This design was run with a modified .lib file in place of the original IHP SG13G2 PDK's. Gate delays, capacitances and power were changed (see the excerpt below), so these are not the results of the original IHP SG13G2. The PDK's .lef, .gds and wire RC files are unchanged.

`config.mk`:
```
export PLATFORM = ihp-sg13g2
export DESIGN_NAME = bcd_updown_counter
export DESIGN_NICKNAME = d
export VERILOG_FILES = /design/src/rtl/bcd_updown_counter.sv
export SDC_FILE = /design/constraint.sdc
export NUM_CORES = 1
export LEC_CHECK = 0
export BUFFER_PORTS_ARGS = -buffer_cell sg13g2_buf_2
export CAP_MARGIN = 25
export CORE_ASPECT_RATIO = 1.75
export CORE_MARGIN = 25
export CORE_UTILIZATION = 55
export CTS_BUF_LIST = sg13g2_buf_2 sg13g2_buf_4 sg13g2_buf_8
export CTS_CLUSTER_SIZE = 6
export DETAILED_ROUTE_END_ITERATION = 10
export HOLD_SLACK_MARGIN = 0.06
export LIB_FILES = /design/modified/sg13g2_stdcell_typ_1p20V_25C.lib
export PLACE_DENSITY_LB_ADDON = 0.05
export SYNTH_ARGS = -nofsm -noshare
export SYNTH_HDL_FRONTEND = slang
export SYNTH_SLANG_ARGS = --single-unit
```
`constraint.sdc`:
```
create_clock -name clk -period 1.9 [get_ports clk]
set_clock_uncertainty 0.2 [all_clocks]
set_input_delay 0.19 -clock clk [delete_from_list [all_inputs] [get_ports clk]]
set_output_delay 0.19 -clock clk [all_outputs]
set_load 0.01 [all_outputs]
```
`src/rtl/bcd_updown_counter.sv`:
```
// ---------------------------------------------------------------------------
// bcd_updown_counter
//   Multi-digit BCD up/down counter with a programmable modulo, wrap or
//   saturate behaviour at the limits, a built-in tick prescaler, and a
//   sequential binary-to-BCD loader that uses the shift-add-3 method.
//
// Ports
//   clk       : rising-edge clock
//   rst_btn   : synchronous active-low reset
//   clear     : synchronous clear of the count to 0; also aborts a load
//   enable    : count enable (level)
//   up_down   : 1 = count up, 0 = count down
//   load      : load request, honoured only while not busy
//   data_in   : unsigned binary load value
//   bcd_out   : current count, digit 0 (units) in bits [3:0]
//   busy      : high while a load conversion is in progress
//   tc        : one-cycle pulse on a limit event (wrap or saturate hit)
//   load_err  : one-cycle pulse when data_in was clamped to MAX_VALUE
// ---------------------------------------------------------------------------
module bcd_updown_counter #(
    parameter int unsigned DIGITS       = 6,
    parameter int unsigned TICK_DIV     = 12_500_000,
    parameter int unsigned MAX_VALUE    = 999_999,
    parameter bit          SATURATE     = 1'b0,
    parameter int unsigned DATA_IN_SIZE = 20
) (
    input  logic                      clk,
    input  logic                      rst_btn,
    input  logic                      clear,
    input  logic                      enable,
    input  logic                      up_down,
    input  logic                      load,
    input  logic [DATA_IN_SIZE-1:0]   data_in,
    output logic [4*DIGITS-1:0]       bcd_out,
    output logic                      busy,
    output logic                      tc,
    output logic                      load_err
);

    localparam int unsigned BCD_W  = 4 * DIGITS;
    localparam int unsigned PRE_W  = (TICK_DIV > 1) ? $clog2(TICK_DIV) : 1;
    localparam int unsigned ITER_W = $clog2(DATA_IN_SIZE + 1);

    localparam logic [PRE_W-1:0]  PRE_LAST  = PRE_W'(TICK_DIV - 1);
    localparam logic [ITER_W-1:0] ITER_LAST = ITER_W'(DATA_IN_SIZE);
    localparam logic [63:0]       MAX_64    = 64'(MAX_VALUE);

    // Elaboration-time conversion of MAX_VALUE to its BCD form.
    function automatic logic [BCD_W-1:0] const_to_bcd(input int unsigned value);
        logic [BCD_W-1:0] r;
        int unsigned      v;
        r = '0;
        v = value;
        for (int unsigned i = 0; i < DIGITS; i++) begin
            r[4*i +: 4] = 4'(v % 10);
            v           = v / 10;
        end
        return r;
    endfunction

    localparam logic [BCD_W-1:0] MAX_BCD = const_to_bcd(MAX_VALUE);

    // Decimal increment with carry ripple across digits.
    function automatic logic [BCD_W-1:0] bcd_inc(input logic [BCD_W-1:0] v);
        logic [BCD_W-1:0] r;
        logic             carry;
        r     = v;
        carry = 1'b1;
        for (int unsigned i = 0; i < DIGITS; i++) begin
            if (carry) begin
                if (v[4*i +: 4] == 4'd9) begin
                    r[4*i +: 4] = 4'd0;
                end else begin
                    r[4*i +: 4] = v[4*i +: 4] + 4'd1;
                    carry       = 1'b0;
                end
            end
        end
        return r;
    endfunction

    // Decimal decrement with borrow ripple across digits.
    function automatic logic [BCD_W-1:0] bcd_dec(input logic [BCD_W-1:0] v);
        logic [BCD_W-1:0] r;
        logic             borrow;
        r      = v;
        borrow = 1'b1;
        for (int unsigned i = 0; i < DIGITS; i++) begin
            if (borrow) begin
                if (v[4*i +: 4] == 4'd0) begin
                    r[4*i +: 4] = 4'd9;
                end else begin
                    r[4*i +: 4] = v[4*i +: 4] - 4'd1;
                    borrow      = 1'b0;
                end
            end
        end
        return r;
    endfunction

    // Shift-add-3 pre-shift correction: any digit >= 5 gets +3 so the
    // following left shift carries correctly into the next decade.
    function automatic logic [BCD_W-1:0] dd_adjust(input logic [BCD_W-1:0] v);
        logic [BCD_W-1:0] r;
        r = v;
        for (int unsigned i = 0; i < DIGITS; i++) begin
            if (v[4*i +: 4] >= 4'd5) begin
                r[4*i +: 4] = v[4*i +: 4] + 4'd3;
            end
        end
        return r;
    endfunction

    typedef enum logic {
        ST_RUN  = 1'b0,
        ST_CONV = 1'b1
    } state_e;

    state_e               state_q, state_d;
    logic [BCD_W-1:0]     count_q, count_d;
    logic [PRE_W-1:0]     pre_q, pre_d;
    logic [DATA_IN_SIZE-1:0] bin_q, bin_d;
    logic [BCD_W-1:0]     conv_q, conv_d;
    logic [ITER_W-1:0]    iter_q, iter_d;
    logic                 busy_q, busy_d;
    logic                 tc_q, tc_d;
    logic                 load_err_q, load_err_d;

    logic                    load_clamp;
    logic [DATA_IN_SIZE-1:0] load_val;
    logic [BCD_W-1:0]        conv_adj;
    logic                    tick;

    // Load value clamping; a clamp implies MAX_VALUE fits in DATA_IN_SIZE bits.
    assign load_clamp = (64'(data_in) > MAX_64);
    assign load_val   = load_clamp ? DATA_IN_SIZE'(MAX_VALUE) : data_in;
    assign conv_adj   = dd_adjust(conv_q);

    // Next-state, datapath and output logic.
    always_comb begin
        state_d    = state_q;
        count_d    = count_q;
        pre_d      = pre_q;
        bin_d      = bin_q;
        conv_d     = conv_q;
        iter_d     = iter_q;
        tc_d       = 1'b0;
        load_err_d = 1'b0;
        tick       = 1'b0;

        case (state_q)
            ST_RUN: begin
                if (clear) begin
                    count_d = '0;
                    pre_d   = '0;
                end else if (load) begin
                    state_d    = ST_CONV;
                    pre_d      = '0;
                    bin_d      = load_val;
                    conv_d     = '0;
                    iter_d     = '0;
                    load_err_d = load_clamp;
                end else if (enable) begin
                    if (pre_q == PRE_LAST) begin
                        pre_d = '0;
                        tick  = 1'b1;
                    end else begin
                        pre_d = pre_q + PRE_W'(1);
                    end
                end else begin
                    pre_d = '0;
                end

                if (tick) begin
                    if (up_down) begin
                        if (count_q >= MAX_BCD) begin
                            tc_d    = 1'b1;
                            count_d = SATURATE ? count_q : '0;
                        end else begin
                            count_d = bcd_inc(count_q);
                        end
                    end else begin
                        if (count_q == '0) begin
                            tc_d    = 1'b1;
                            count_d = SATURATE ? count_q : MAX_BCD;
                        end else begin
                            count_d = bcd_dec(count_q);
                        end
                    end
                end
            end

            ST_CONV: begin
                pre_d = '0;
                if (clear) begin
                    count_d = '0;
                    state_d = ST_RUN;
                end else if (iter_q == ITER_LAST) begin
                    // All bits shifted in; commit and resume counting.
                    count_d = conv_q;
                    state_d = ST_RUN;
                end else begin
                    conv_d = {conv_adj[BCD_W-2:0], bin_q[DATA_IN_SIZE-1]};
                    bin_d  = bin_q << 1;
                    iter_d = iter_q + ITER_W'(1);
                end
            end

            default: begin
                state_d = ST_RUN;
            end
        endcase

        busy_d = (state_d == ST_CONV);
    end

    // State and output registers.
    always_ff @(posedge clk) begin
        if (!rst_btn) begin
            state_q    <= ST_RUN;
            count_q    <= '0;
            pre_q      <= '0;
            bin_q      <= '0;
            conv_q     <= '0;
            iter_q     <= '0;
            busy_q     <= 1'b0;
            tc_q       <= 1'b0;
            load_err_q <= 1'b0;
        end else begin
            state_q    <= state_d;
            count_q    <= count_d;
            pre_q      <= pre_d;
            bin_q      <= bin_d;
            conv_q     <= conv_d;
            iter_q     <= iter_d;
            busy_q     <= busy_d;
            tc_q       <= tc_d;
            load_err_q <= load_err_d;
        end
    end

    assign bcd_out  = count_q;
    assign busy     = busy_q;
    assign tc       = tc_q;
    assign load_err = load_err_q;

endmodule

```
`ihp-sg13g2_excerpts/config.mk`:
```
# Some lines of ihp-sg13g2/config.mk
# A value set with ?= is a default, which the design's own settings replace.
export DONT_USE_CELLS += \
sg13g2_lgcp_1 \
sg13g2_sighold \
sg13g2_slgcp_1 \
sg13g2_dfrbp_2
export MIN_ROUTING_LAYER    ?= Metal2
export MAX_ROUTING_LAYER    ?= Metal5
```
`ihp-sg13g2_excerpts/tech.lef`:
```
# Some lines of ihp-sg13g2/lef/sg13g2_tech.lef
LAYER Metal1
  TYPE ROUTING ;
  DIRECTION HORIZONTAL ;
  PITCH 0.42 ;
  WIDTH 0.16 ;
END Metal1
LAYER Metal2
  TYPE ROUTING ;
  DIRECTION VERTICAL ;
  PITCH 0.48 ;
  WIDTH 0.20 ;
END Metal2
LAYER Metal3
  TYPE ROUTING ;
  DIRECTION HORIZONTAL ;
  PITCH 0.42 ;
  WIDTH 0.20 ;
END Metal3
LAYER Metal4
  TYPE ROUTING ;
  DIRECTION VERTICAL ;
  PITCH 0.48 ;
  WIDTH 0.20 ;
END Metal4
LAYER Metal5
  TYPE ROUTING ;
  DIRECTION HORIZONTAL ;
  PITCH 0.42 ;
  WIDTH 0.20 ;
END Metal5
# Some lines of ihp-sg13g2/lef/sg13g2_stdcell.lef
SITE CoreSite
  CLASS CORE ;
  SIZE 0.48 BY 3.78 ;
END CoreSite
```
`ihp-sg13g2_excerpts/setRC.tcl`:
```
# Some lines of ihp-sg13g2/setRC.tcl
# Resistance in kohm and capacitance in pF, per um of wire. Final timing uses extracted values instead.
set_layer_rc -layer Metal2 -resistance 2.53519E-03 -capacitance 1.69121E-04
set_layer_rc -layer Metal3 -resistance 1.54329E-03 -capacitance 1.82832E-04
set_layer_rc -layer Metal4 -resistance 6.31424E-04 -capacitance 1.66454E-04
set_layer_rc -layer Metal5 -resistance 6.84051E-04 -capacitance 8.57431E-05
set_wire_rc -signal -resistance 2.07259E-03 -capacitance 1.73072E-04
set_wire_rc -clock -resistance 2.48603E-03 -capacitance 1.44812E-04
```
`ihp-sg13g2_excerpts/modified/cells.lib`:
```
/* modified .lib (not the original values) */
/* Excerpt of the modified library that the flow read. Cells: for some kinds of gate, the type with
   the most instances after synthesis of the first run. It also covers part of the worst setup path
   after layout of the first run. Delay tables are given for some arcs of that path, cut to the rows
   and columns near its slews and loads. Further tables are examples, with their first few index
   points only. Everything else is left out. */
/* /design/modified/sg13g2_stdcell_typ_1p20V_25C.lib (modified) */
library (sg13g2_stdcell_typ_1p20V_25C) {
  delay_model : table_lookup;
  capacitive_load_unit (1,pf);
  leakage_power_unit : "1pW";
  time_unit : "1ns";
  voltage_unit : "1V";
  nom_voltage : 1.2;
  power_lut_template (POWER_7x7ds1) {
    variable_1 : input_transition_time;
    variable_2 : total_output_net_capacitance;
  }
  lu_table_template (TIMING_DELAY_7x7ds1) {
    variable_1 : input_net_transition;
    variable_2 : total_output_net_capacitance;
  }
  power_lut_template (passive_POWER_7x1ds1) {
    variable_1 : input_transition_time;
  }
  cell (sg13g2_a21oi_1) {
    area : 9.072;
    cell_leakage_power : 215.217;
    pin (Y) {
      direction : "output";
      function : "!((A1*A2)+B1)";
      max_capacitance : 0.3;
      timing () {
        related_pin : "A1";
        timing_sense : negative_unate;
        timing_type : combinational;
        cell_rise (TIMING_DELAY_7x7ds1) {
          index_1 ("0.0186, 0.0966");
          index_2 ("0.001, 0.0234");
          values ( \
            "0.0384664, 0.146536", \
            "0.0595712, 0.173153" \
          );
        }
      }
    }
    pin (A1) {
      direction : "input";
      capacitance : 0.00253169;
    }
    pin (A2) {
      direction : "input";
      capacitance : 0.00256157;
    }
    pin (B1) {
      direction : "input";
      capacitance : 0.00241776;
    }
  }
  cell (sg13g2_and2_1) {
    area : 9.072;
    cell_leakage_power : 246.322;
    pin (X) {
      direction : "output";
      function : "(A*B)";
      max_capacitance : 0.3;
      timing () {
        related_pin : "B";
        timing_sense : positive_unate;
        timing_type : combinational;
        cell_rise (TIMING_DELAY_7x7ds1) {
          index_1 ("0.0186, 0.0966, 0.174");
          index_2 ("0.001, 0.0234, 0.039");
          values ( \
            "0.0722817, 0.142501, 0.186963", \
            "0.103818, 0.174842, 0.219361", \
            "0.125317, 0.197564, 0.242141" \
          );
        }
      }
    }
    pin (A) {
      direction : "input";
      capacitance : 0.0019832;
    }
    pin (B) {
      direction : "input";
      capacitance : 0.00197817;
    }
  }
  cell (sg13g2_buf_1) {
    area : 7.2576;
    cell_leakage_power : 189.745;
    pin (X) {
      direction : "output";
      function : "A";
      max_capacitance : 0.3;
      timing () {
        related_pin : "A";
        timing_sense : positive_unate;
        timing_type : combinational;
        cell_rise (TIMING_DELAY_7x7ds1) {
          index_1 ("0.174, 0.3294");
          index_2 ("0.001, 0.0234, 0.039");
          values ( \
            "0.0622728, 0.102467, 0.128606", \
            "0.0797448, 0.121622, 0.147712" \
          );
        }
      }
      internal_power () {
        related_pin : "A";
        rise_power (POWER_7x7ds1) {
          index_1 ("0.0186, 0.0966, 0.174");
          index_2 ("0.001, 0.0234, 0.039");
          values ( \
            "0.00485726, 0.00520576, 0.00519681", \
            "0.00462659, 0.00491224, 0.00497752", \
            "0.00465888, 0.00486843, 0.00487576" \
          );
        }
      }
    }
    pin (A) {
      direction : "input";
      capacitance : 0.00187861;
    }
  }
  cell (sg13g2_dfrbpq_1) {
    area : 48.9888;
    cell_leakage_power : 1072.08;
    pin (Q) {
      direction : "output";
      function : "IQ";
      max_capacitance : 0.3;
      timing () {
        related_pin : "CLK";
        timing_sense : non_unate;
        timing_type : rising_edge;
        cell_rise (TIMING_DELAY_7x7ds1) {
          index_1 ("0.0186, 0.0966");
          index_2 ("0.001, 0.0234, 0.039");
          values ( \
            "0.164128, 0.232634, 0.278116", \
            "0.203577, 0.272687, 0.318291" \
          );
        }
      }
    }
    pin (CLK) {
      direction : "input";
      capacitance : 0.00268659;
      internal_power () {
        rise_power (passive_POWER_7x1ds1) {
          index_1 ("0.0186, 0.0966, 0.174");
          values ( \
            "0.00751182, 0.00724914, 0.00726709" \
          );
        }
      }
    }
    pin (D) {
      direction : "input";
      capacitance : 0.00137703;
    }
    pin (RESET_B) {
      direction : "input";
      capacitance : 0.00493406;
    }
    ff (IQ,IQN) {
      clear : "RESET_B'";
      clocked_on : "CLK";
      next_state : "D";
    }
  }
  cell (sg13g2_inv_1) {
    area : 5.4432;
    cell_leakage_power : 124.746;
    pin (Y) {
      direction : "output";
      function : "!(A)";
      max_capacitance : 0.3;
      timing () {
        related_pin : "A";
        timing_sense : negative_unate;
        timing_type : combinational;
        cell_rise (TIMING_DELAY_7x7ds1) {
          index_1 ("0.0966, 0.174, 0.3294");
          index_2 ("0.001, 0.0234");
          values ( \
            "0.0342567, 0.109546", \
            "0.042535, 0.138486", \
            "0.052847, 0.183255" \
          );
        }
      }
    }
    pin (A) {
      direction : "input";
      capacitance : 0.00217926;
    }
  }
  cell (sg13g2_mux2_1) {
    area : 18.144;
    cell_leakage_power : 529.629;
    pin (X) {
      direction : "output";
      function : "(!S*A0)+(S*A1)";
      max_capacitance : 0.3;
      timing () {
        related_pin : "A0";
        timing_sense : positive_unate;
        timing_type : combinational;
        cell_rise (TIMING_DELAY_7x7ds1) {
          index_1 ("0.0186, 0.0966");
          index_2 ("0.001, 0.0234");
          values ( \
            "0.0567666, 0.107509", \
            "0.0822841, 0.133266" \
          );
        }
      }
    }
    pin (A0) {
      direction : "input";
      capacitance : 0.00266933;
    }
    pin (A1) {
      direction : "input";
      capacitance : 0.00276923;
    }
    pin (S) {
      direction : "input";
      capacitance : 0.0048483;
    }
  }
  cell (sg13g2_nand2_1) {
    area : 7.2576;
    cell_leakage_power : 204.739;
    pin (Y) {
      direction : "output";
      function : "!(A*B)";
      max_capacitance : 0.3;
    }
    pin (A) {
      direction : "input";
      capacitance : 0.00193357;
    }
    pin (B) {
      direction : "input";
      capacitance : 0.00199534;
    }
  }
  cell (sg13g2_nand2b_1) {
    area : 9.072;
    pin (Y) {
      direction : "output";
      function : "!(!A_N*B)";
      max_capacitance : 0.3;
      timing () {
        related_pin : "A_N";
        timing_sense : positive_unate;
        timing_type : combinational;
        cell_rise (TIMING_DELAY_7x7ds1) {
          index_1 ("0.0186, 0.0966");
          index_2 ("0.001, 0.0234, 0.039");
          values ( \
            "0.0416719, 0.0940504, 0.128867", \
            "0.0683529, 0.121188, 0.156154" \
          );
        }
      }
    }
    pin (A_N) {
      direction : "input";
      capacitance : 0.00150226;
    }
    pin (B) {
      direction : "input";
      capacitance : 0.002027;
    }
  }
  cell (sg13g2_nor2_1) {
    area : 7.2576;
    cell_leakage_power : 97.0205;
    pin (Y) {
      direction : "output";
      function : "!(A+B)";
      max_capacitance : 0.3;
      timing () {
        related_pin : "A";
        timing_sense : negative_unate;
        timing_type : combinational;
        cell_rise (TIMING_DELAY_7x7ds1) {
          index_1 ("0.0186, 0.0966, 0.174");
          index_2 ("0.001, 0.0234, 0.039");
          values ( \
            "0.04027, 0.166, 0.252188", \
            "0.0629862, 0.195878, 0.282356", \
            "0.0753293, 0.221948, 0.309529" \
          );
        }
      }
      internal_power () {
        related_pin : "B";
        rise_power (POWER_7x7ds1) {
          index_1 ("0.0186, 0.0966, 0.174");
          index_2 ("0.001, 0.0234, 0.039");
          values ( \
            "0.00150292, 0.00178403, 0.00178571", \
            "0.00144679, 0.0016136, 0.0016375", \
            "0.00155047, 0.00159872, 0.00161153" \
          );
        }
      }
    }
    pin (A) {
      direction : "input";
      capacitance : 0.00310149;
    }
    pin (B) {
      direction : "input";
      capacitance : 0.00297744;
    }
  }
  cell (sg13g2_o21ai_1) {
    area : 9.072;
    cell_leakage_power : 297.604;
    pin (Y) {
      direction : "output";
      function : "!((A1+A2)*B1)";
      max_capacitance : 0.3;
      timing () {
        related_pin : "A1";
        timing_sense : negative_unate;
        timing_type : combinational;
        cell_rise (TIMING_DELAY_7x7ds1) {
          index_1 ("0.0966, 0.174, 0.3294");
          index_2 ("0.0234, 0.039");
          values ( \
            "0.227868, 0.323668", \
            "0.252551, 0.348701", \
            "0.297724, 0.397911" \
          );
        }
      }
    }
    pin (A1) {
      direction : "input";
      capacitance : 0.00246123;
    }
    pin (A2) {
      direction : "input";
      capacitance : 0.00243864;
    }
    pin (B1) {
      direction : "input";
      capacitance : 0.00234303;
    }
  }
  cell (sg13g2_or2_1) {
    area : 9.072;
    cell_leakage_power : 235.535;
    pin (X) {
      direction : "output";
      function : "(A+B)";
      max_capacitance : 0.3;
      timing () {
        related_pin : "A";
        timing_sense : positive_unate;
        timing_type : combinational;
        cell_rise (TIMING_DELAY_7x7ds1) {
          index_1 ("0.0186, 0.0966, 0.174");
          index_2 ("0.001, 0.0234");
          values ( \
            "0.035511, 0.0770748", \
            "0.0589242, 0.100818", \
            "0.0740231, 0.116464" \
          );
        }
      }
    }
    pin (A) {
      direction : "input";
      capacitance : 0.00165406;
    }
    pin (B) {
      direction : "input";
      capacitance : 0.00153907;
    }
  }
  cell (sg13g2_tiehi) {
    area : 7.2576;
    cell_leakage_power : 100.454;
    pin (L_HI) {
      direction : "output";
      function : "1";
    }
  }
  cell (sg13g2_xnor2_1) {
    area : 14.5152;
    cell_leakage_power : 373.953;
    pin (Y) {
      direction : "output";
      function : "!(A^B)";
      max_capacitance : 0.3;
      timing () {
        related_pin : "A";
        timing_sense : non_unate;
        timing_type : combinational;
        cell_rise (TIMING_DELAY_7x7ds1) {
          index_1 ("0.0186, 0.0966, 0.174");
          index_2 ("0.001, 0.0234, 0.039");
          values ( \
            "0.0549401, 0.188279, 0.27911", \
            "0.0827572, 0.220769, 0.311968", \
            "0.100038, 0.248831, 0.340817" \
          );
        }
      }
    }
    pin (A) {
      direction : "input";
      capacitance : 0.00393525;
    }
    pin (B) {
      direction : "input";
      capacitance : 0.00356182;
    }
  }
}
```
Results with the modified .lib:
### The excerpt's cells in the synthesized netlist of the first run

Instances and area
* nor2_1: count 136, total area 987.0 µm²
* dfrbpq_1: count 100, total area 4898.9 µm²
* buf_1: count 98, total area 711.2 µm²
* o21ai_1: count 72, total area 653.2 µm²
* a21oi_1: count 70, total area 635.0 µm²
* nand2_1: count 55, total area 399.2 µm²
* inv_1: count 31, total area 168.7 µm²
* and2_1: count 26, total area 235.9 µm²
* nand2b_1: count 18, total area 163.3 µm²
* xnor2_1: count 17, total area 246.8 µm²
* or2_1: count 7, total area 63.5 µm²
* mux2_1: count 3, total area 54.4 µm²
* tiehi: count 1, total area 7.3 µm²
* other types (19): count 226, total area 2602.8 µm²
* all cells: count 860, total area 11827.2 µm²

### Cell delays on the worst setup path of the routed design of the first run

Loads are pin plus wire capacitance. Wire resistance can move a delay away from a plain table lookup.

* kind: register to register
* launch clock arrival: 0.1214 ns

Arc by arc
* dfrbpq_1: pins CLK -> Q, transitions rise -> rise, input wire delay 0.0000 ns, input slew 0.0183 ns, load 0.0190 pF, cell delay 0.2191 ns
* and4_1: pins A -> X, transitions rise -> rise, input wire delay 0.0002 ns, input slew 0.0891 ns, load 0.0201 pF, cell delay 0.2163 ns
* and2_1: pins B -> X, transitions rise -> rise, input wire delay 0.0003 ns, input slew 0.1069 ns, load 0.0154 pF, cell delay 0.1523 ns
* nand4_1: pins D -> Y, transitions rise -> fall, input wire delay 0.0001 ns, input slew 0.0753 ns, load 0.0111 pF, cell delay 0.1461 ns
* inv_1: pins A -> Y, transitions fall -> rise, input wire delay 0.0001 ns, input slew 0.1240 ns, load 0.0026 pF, cell delay 0.0432 ns
* nand3_1: pins C -> Y, transitions rise -> fall, input wire delay 0.0000 ns, input slew 0.0334 ns, load 0.0293 pF, cell delay 0.1863 ns
* o21ai_1: pins A1 -> Y, transitions fall -> rise, input wire delay 0.0005 ns, input slew 0.2063 ns, load 0.0236 pF, cell delay 0.2629 ns
* buf_1: pins A -> X, transitions rise -> rise, input wire delay 0.0006 ns, input slew 0.2362 ns, load 0.0115 pF, cell delay 0.0884 ns
* nand2b_1: pins A_N -> Y, transitions rise -> rise, input wire delay 0.0000 ns, input slew 0.0362 ns, load 0.0033 pF, cell delay 0.0530 ns
* nand3_1: pins C -> Y, transitions rise -> fall, input wire delay 0.0000 ns, input slew 0.0282 ns, load 0.0031 pF, cell delay 0.0586 ns

* data arrival time: 1.5495 ns
* data required time: 1.6943 ns
* path slack: 0.1448 ns

Results with the modified .lib:
==> flow_summary.yaml, run 1 <==
run_status:
  status: "complete, but fails checks"
  violations: "max-fanout violations"
setup_path:
  crit_chain: "and4_1, and2_1, nand4_1, inv_1, nand3_1, o21ai_1, buf_1, nand2b_1, nand3_1"
  slowest_stage: "o21ai_1"
  crit_type: "reg2reg"
  cpMostUsedCell: "nand3_1"
  max_stage_delay_ps: 260
  required_ps: 1690
  cp-end-kind: "flip-flop"
  worstPathMaxFanout: 6
  rr_worst_depth: 9
  crit_path_start_kind: "flip-flop"
  cp.arrival_ps: 1550
pwr:
  p_seq_share_pct: 55.3
  comb_power_share_pct: 9.6
  powerDensity_nw_per_um2: 269
  clockPowerShare_pct: 35.1
  swShare_pct: 21.4
  p_leak_uw: 0.917
  power_switching_uw: 780
  cellInternalPower_uw: 2860
  worst_ir_drop_vdd_v: 0.00347
place:
  portBuffers: 52
  gp_congestion: 0.521
  dp_slack_ps: 130
  dp_hpwl_um: 20400
global_routing:
  track_usage_pct: 8.97
  grt_max_degree: 17
  first_global_vias: 6296
  antenna_found_initial: 0
  grt_overflow_total: 0
  grt_pass1_wl_um: 40700
route:
  post_drt_wl_per_cell_um: 25.2
  drc_errors: 0
  routed_wl_um: 25800
  vias_per_cell: 6.42
  ant_nets: 0
  dr_total_vias: 6588
  drt_first_pass_iters: 5
  drtIter0Drc: 501
cells_and_area:
  fin_util_pct: 64.9
  syn_to_final_growth_pct: 14.6
  drive_gt1_share_pct: 8.48
  fillers: 1093
  antenna_cells: 0
  mostFrequentLayoutCells: "nor2_1, dfrbpq_1, tiehi"
  nNetsFinal: 1042
  final_common_cell: "nor2_1"
sta:
  rsz0062_at_grt: "no"
  finalCriticalPeriod_ps: 1760
  fin_tns_setup_ps: 0
  max_slew_margin_pct: 89.0
  maxSlewViolCount: 0
  worst_pin_slew_ps: 275
  hold_ws_ps: 74.6
  min_period_over_period_pct: 92.4
  setup_viol: 0
  drv_fanout: 1
  hold_violations: 0
  setup_ws_ps: 145
  max_freq_mhz: 570
floorplan:
  die-width_um: 161
  die_area_um2: 39200
  io_pins: 53
  tap_cells: 0
  rows: 50
  core_um2: 20900
  initial_core_util_pct: 56.7
  die_h_um: 244
logic_synthesis:
  synth-main-ff-cell: "dfrbpq_1"
  syn_area_um2: 11800
  postSynthAreaPerCell_um2: 13.8
  synthCells: 860
  ys_seq_elements: 100
  yosysUniqueCellTypes: 32
  synth-warning-count: 1
  yosysSeqAreaShare_pct: 41.4
clocking:
  insertion_delay_ps: 120
  cts_root_buf: "buf_8"
  cts_buffer_depth: 2
  cts_buffers: 17
  clk_pin_slew_ps: 20
  cts_tree: "done"
  clock_sinks: 100
  h-tree-depth: 4
  post-cts-setup-buffers: 0
hold_path:
  min_path_type: "in2reg"
  min_path_cells: 3
job:
  drv_cap: 0
-- cell usage after synthesis, types with 3 or more instances --
| cell type | number | area, µm² |
|---|---|---|
| a21o_1 | 7 | 88.9 |
| a21oi_1 | 70 | 635 |
| a221oi_1 | 42 | 610 |
| a22oi_1 | 24 | 260 |
| and2_1 | 26 | 236 |
| and3_1 | 5 | 63.5 |
| and4_1 | 5 | 72.6 |
| buf_1 | 98 | 711 |
| buf_2 | 4 | 36.3 |
| dfrbpq_1 | 100 | 4900 |
| inv_1 | 31 | 169 |
| mux2_1 | 3 | 54.4 |
| nand2_1 | 55 | 399 |
| nand2b_1 | 18 | 163 |
| nand3_1 | 42 | 381 |
| nand3b_1 | 3 | 38.1 |
| nand4_1 | 15 | 163 |
| nor2_1 | 136 | 987 |
| nor2b_1 | 9 | 81.6 |
| nor3_1 | 31 | 281 |
| nor4_1 | 12 | 131 |
| o21ai_1 | 72 | 653 |
| or2_1 | 7 | 63.5 |
| or3_1 | 4 | 50.8 |
| xnor2_1 | 17 | 247 |
| xor2_1 | 15 | 218 |
-- per-layer routing --
metal	GRT usage, %	wire, µm	vias to the layer above
Metal1	-	-	3283
Metal2	24.8	13800	2984
Metal3	11.4	9620	316
Metal4	1.59	2340	5
Metal5	0	22	-
-- metrics by stage --
stage | total power (µW) | cell area (µm²) | cells
global placement | 2350 | 12900 | 990
CTS | 3660 | 13500 | 1026
global route | 3790 | 13600 | 1026
floorplan | 2240 | 12500 | 959
detailed placement | 2360 | 12900 | 990
finish | 3640 | 13600 | 1026
-- critical path, delay by kind of cell, from the launching register on --
family / cells / cell delay (ps)
flops: 1 / 220
buf+inv: 2 / 130
compound gates: 1 / 260
simple gates: 6 / 820
-- cells by family after synthesis --
logic type / after synthesis / synth area share [%]
multiplexers: 3 / 0.460
other: 1 / 0.0614
AND/OR/NAND/NOR: 373 / 27.0
flip-flops: 100 / 41.4
XOR/XNOR: 32 / 3.93
buffers and inverters: 134 / 7.87
AO/OA/AOI/OAI: 217 / 19.2
-- path summary, 6_finish.rpt --
path,startpoint,end,slack (ps)
max,pre_q[0]$_SDFF_PP0_,bcd_out[5]$_SDFFE_PN0P_,140
min,load,load_err$_SDFF_PP0_,70
max reg2reg,pre_q[0]$_SDFF_PP0_,bcd_out[5]$_SDFFE_PN0P_,140
min reg2reg,bin_q[16]$_SDFFE_PN0P_,bin_q[16]$_SDFFE_PN0P_,90
-- state kept, by name, indices dropped and copies added, names as in the netlist --
signal    cells
tc            1
pre_q        24
load_err      1
conv_q       24
bin_q        20
iter_q        5
bcd_out      24
busy          1
-- power by group through the flow --
stage                     clock network (µW)  logic [µW]  registers, µW
final                                   1280         348           2010
after global routing                    1380         391           2020
after CTS                               1310         342           2010
after detailed placement                   0         333           2020
after global placement                     0         325           2020
after floorplan                            0         226           2010
-- timing repair --
action / in CTS / in global routing
hold buffers: 7 / 0
setup endpoints to repair: 0 / 2
hold endpoints to repair: 10 / 0
resized for setup: 0 / 1
-- area by class of cell --
type | instances | area [µm²] | share of cell area (%)
multi-input combinational | 625 | 6000 | 44.3
sequential | 100 | 4900 | 36.1
timing repair buffer | 141 | 1180 | 8.72
tie | 100 | 726 | 5.36
clock buffer | 29 | 575 | 4.24
inverter | 31 | 169 | 1.25
Power figures use the tool's default switching activity.
==> inputs of run 2 (changes only) <==
Settings changed: CELL_PAD_IN_SITES_DETAIL_PLACEMENT set to 0, CELL_PAD_IN_SITES_GLOBAL_PLACEMENT set to 1, CORE_UTILIZATION 55 to 48.
Results with the modified .lib:
==> run 2 against run 1 <==
The run still ends with max-fanout violations unresolved. Largest cell class unchanged. Combinational power increased by 2%. Largest power group unchanged. Critical endpoint is now bcd_out[7]$_SDFFE_PN0P_. Core utilization decreased by 8.4 points. Worst hold slack worse by 12 ps. Global-route usage fell by 0.49 points.
==> flow_summary.yaml, run 2 (same netlist as run 1, synthesis figures left out) <==
run_status:
  status: "complete, but fails checks"
  violations: "max-fanout violations"
sta:
  fin_tns_setup_ps: 0
  maxSlewViolCount: 0
  drv_fanout: 1
  min_period_over_period_pct: 90.5
  rsz0062_at_grt: "no"
  max_slew_margin_pct: 87.3
  finalCriticalPeriod_ps: 1720
  hold_violations: 0
  max_freq_mhz: 582
  setup_viol: 0
  worst_pin_slew_ps: 318
clocking:
  clk_pin_slew_ps: 20
  clock_sinks: 100
  h-tree-depth: 4
  cts_buffer_depth: 2
  cts_root_buf: "buf_8"
  post_cts_resized: 0
  cts_buffers: 17
  insertion_delay_ps: 120
  cts_tree: "done"
job:
  drv_cap: 0
cells_and_area:
  nNetsFinal: 1050
  final_cell_area_um2: 13600
  antenna_cells: 0
  mostFrequentLayoutCells: "nor2_1, dfrbpq_1, tiehi"
  fillers: 1423
  drive_gt1_share_pct: 8.80
  syn_to_final_growth_pct: 15.2
  final_common_cell: "nor2_1"
floorplan:
  die_h_um: 258
  rows: 54
  core_um2: 24100
  initial_core_util_pct: 49.1
  die-width_um: 169
  die_area_um2: 43500
  io_pins: 53
  tap_cells: 0
route:
  vias_per_cell: 6.27
  drc_errors: 0
  dr_total_vias: 6479
  routed_wl_um: 26700
  drtIter0Drc: 447
  post_drt_wl_per_cell_um: 25.9
  ant_nets: 0
  drt_first_pass_iters: 4
setup_path:
  max_stage_delay_ps: 220
  crit_buf_inv: 3
  crit_path_start_kind: "flip-flop"
  cp-end-kind: "flip-flop"
  reg2reg_slack_ps: 180
  crit_type: "reg2reg"
  required_ps: 1680
  crit_chain: "and4_1, and2_1, nand4_1, buf_1, inv_1, nand3_1, o21ai_1, buf_1, a221oi_1, a221oi_1"
  critical-path-top-delay-family: "simple AND/OR/NAND/NOR gates"
  worstPathMaxFanout: 8
  slowest_stage: "dfrbpq_1"
  cp.arrival_ps: 1500
global_routing:
  track_usage_pct: 8.48
  busiest_layer: "Metal2"
  grtUsagemetal4_pct: 0.665
  grtUsagemetal3_pct: 11.2
  grt_max_degree: 17
  grt_overflow_total: 0
  metal2_usage_pct: 23.7
  first_global_vias: 6426
  antenna_found_initial: 0
  grt_pass1_wl_um: 42400
pwr:
  worst_ir_drop_vdd_v: 0.0154
  finalPower_uw: 3650
  p_leak_uw: 1.23
  powerDensity_nw_per_um2: 268
place:
  dpl_cell_area_um2: 12900
  gp_congestion: 0.570
  portBuffers: 52
  dp_hpwl_um: 21300
hold_path:
  min_path_type: "in2reg"
==> run 2: worst paths after layout <==
path / startpoint / end / cells past startpoint
hold reg to reg: bin_q[19]$_SDFFE_PN0P_ / conv_q[0]$_SDFFE_PN0P_ / 2
setup reg to reg: pre_q[0]$_SDFF_PP0_ / bcd_out[7]$_SDFFE_PN0P_ / 10
setup / recovery: pre_q[0]$_SDFF_PP0_ / bcd_out[7]$_SDFFE_PN0P_ / 10
hold / removal: data_in[11] / bin_q[11]$_SDFFE_PN0P_ / 3
==> run 2: through the flow <==
step                      setup slack (ps)  hold slack [ps]  util, %  instances
after floorplan                        379             52.4        -        959
after global placement                 239             79.7     53.4        991
after detailed placement               153             81.8     53.4        991
after CTS                              146             60.5     56.4       1029
after global routing                  12.3             66.3     56.5       1034
final                                  181             62.2     56.5       1034
==> run 2: worst reg2reg max path: cells and delay by family (launching register included) <==
| kind | cells | stage delay [ps] |
|---|---|---|
| AND/OR/NAND/NOR | 4 | 630 |
| AO/OA/AOI/OAI | 3 | 300 |
| flip-flops | 1 | 220 |
| buffers and inverters | 3 | 210 |
==> run 2: power breakdown <==
part           total (µW)  switching, µW  internal [µW]
Sequential           2010           25.1           1990
Combinational         355            233            122
Clock                1290            533            753
Total                3650            791           2860
==> run 2: layout make-up <==
| type | count | area (µm²) | share of cell area, % |
|---|---|---|---|
| Timing Repair Buffer | 149 | 1270 | 9.29 |
| Inverter | 31 | 169 | 1.24 |
| Multi-Input combinational cell | 625 | 5990 | 44.0 |
| Clock buffer | 29 | 575 | 4.22 |
| Sequential cell | 100 | 4900 | 36.0 |
| Tie cell | 100 | 726 | 5.33 |
==> run 2: what timing repair did <==
| item | CTS | global route |
|---|---|---|
| hold buffers | 9 | 0 |
| setup buffers | 0 | 5 |
| setup endpoints to repair | 0 | 3 |
| endpoints found under the hold margin | 11 | 0 |
==> run 2: per-layer routing <==
layer / vias to the layer above / wire, µm / part of all wire, %
Metal5: - / 1 / 0.0037
Metal4: 2 / 1490 / 5.6
Metal3: 218 / 10100 / 38
Metal2: 2954 / 15100 / 57
Metal1: 3305 / - / -
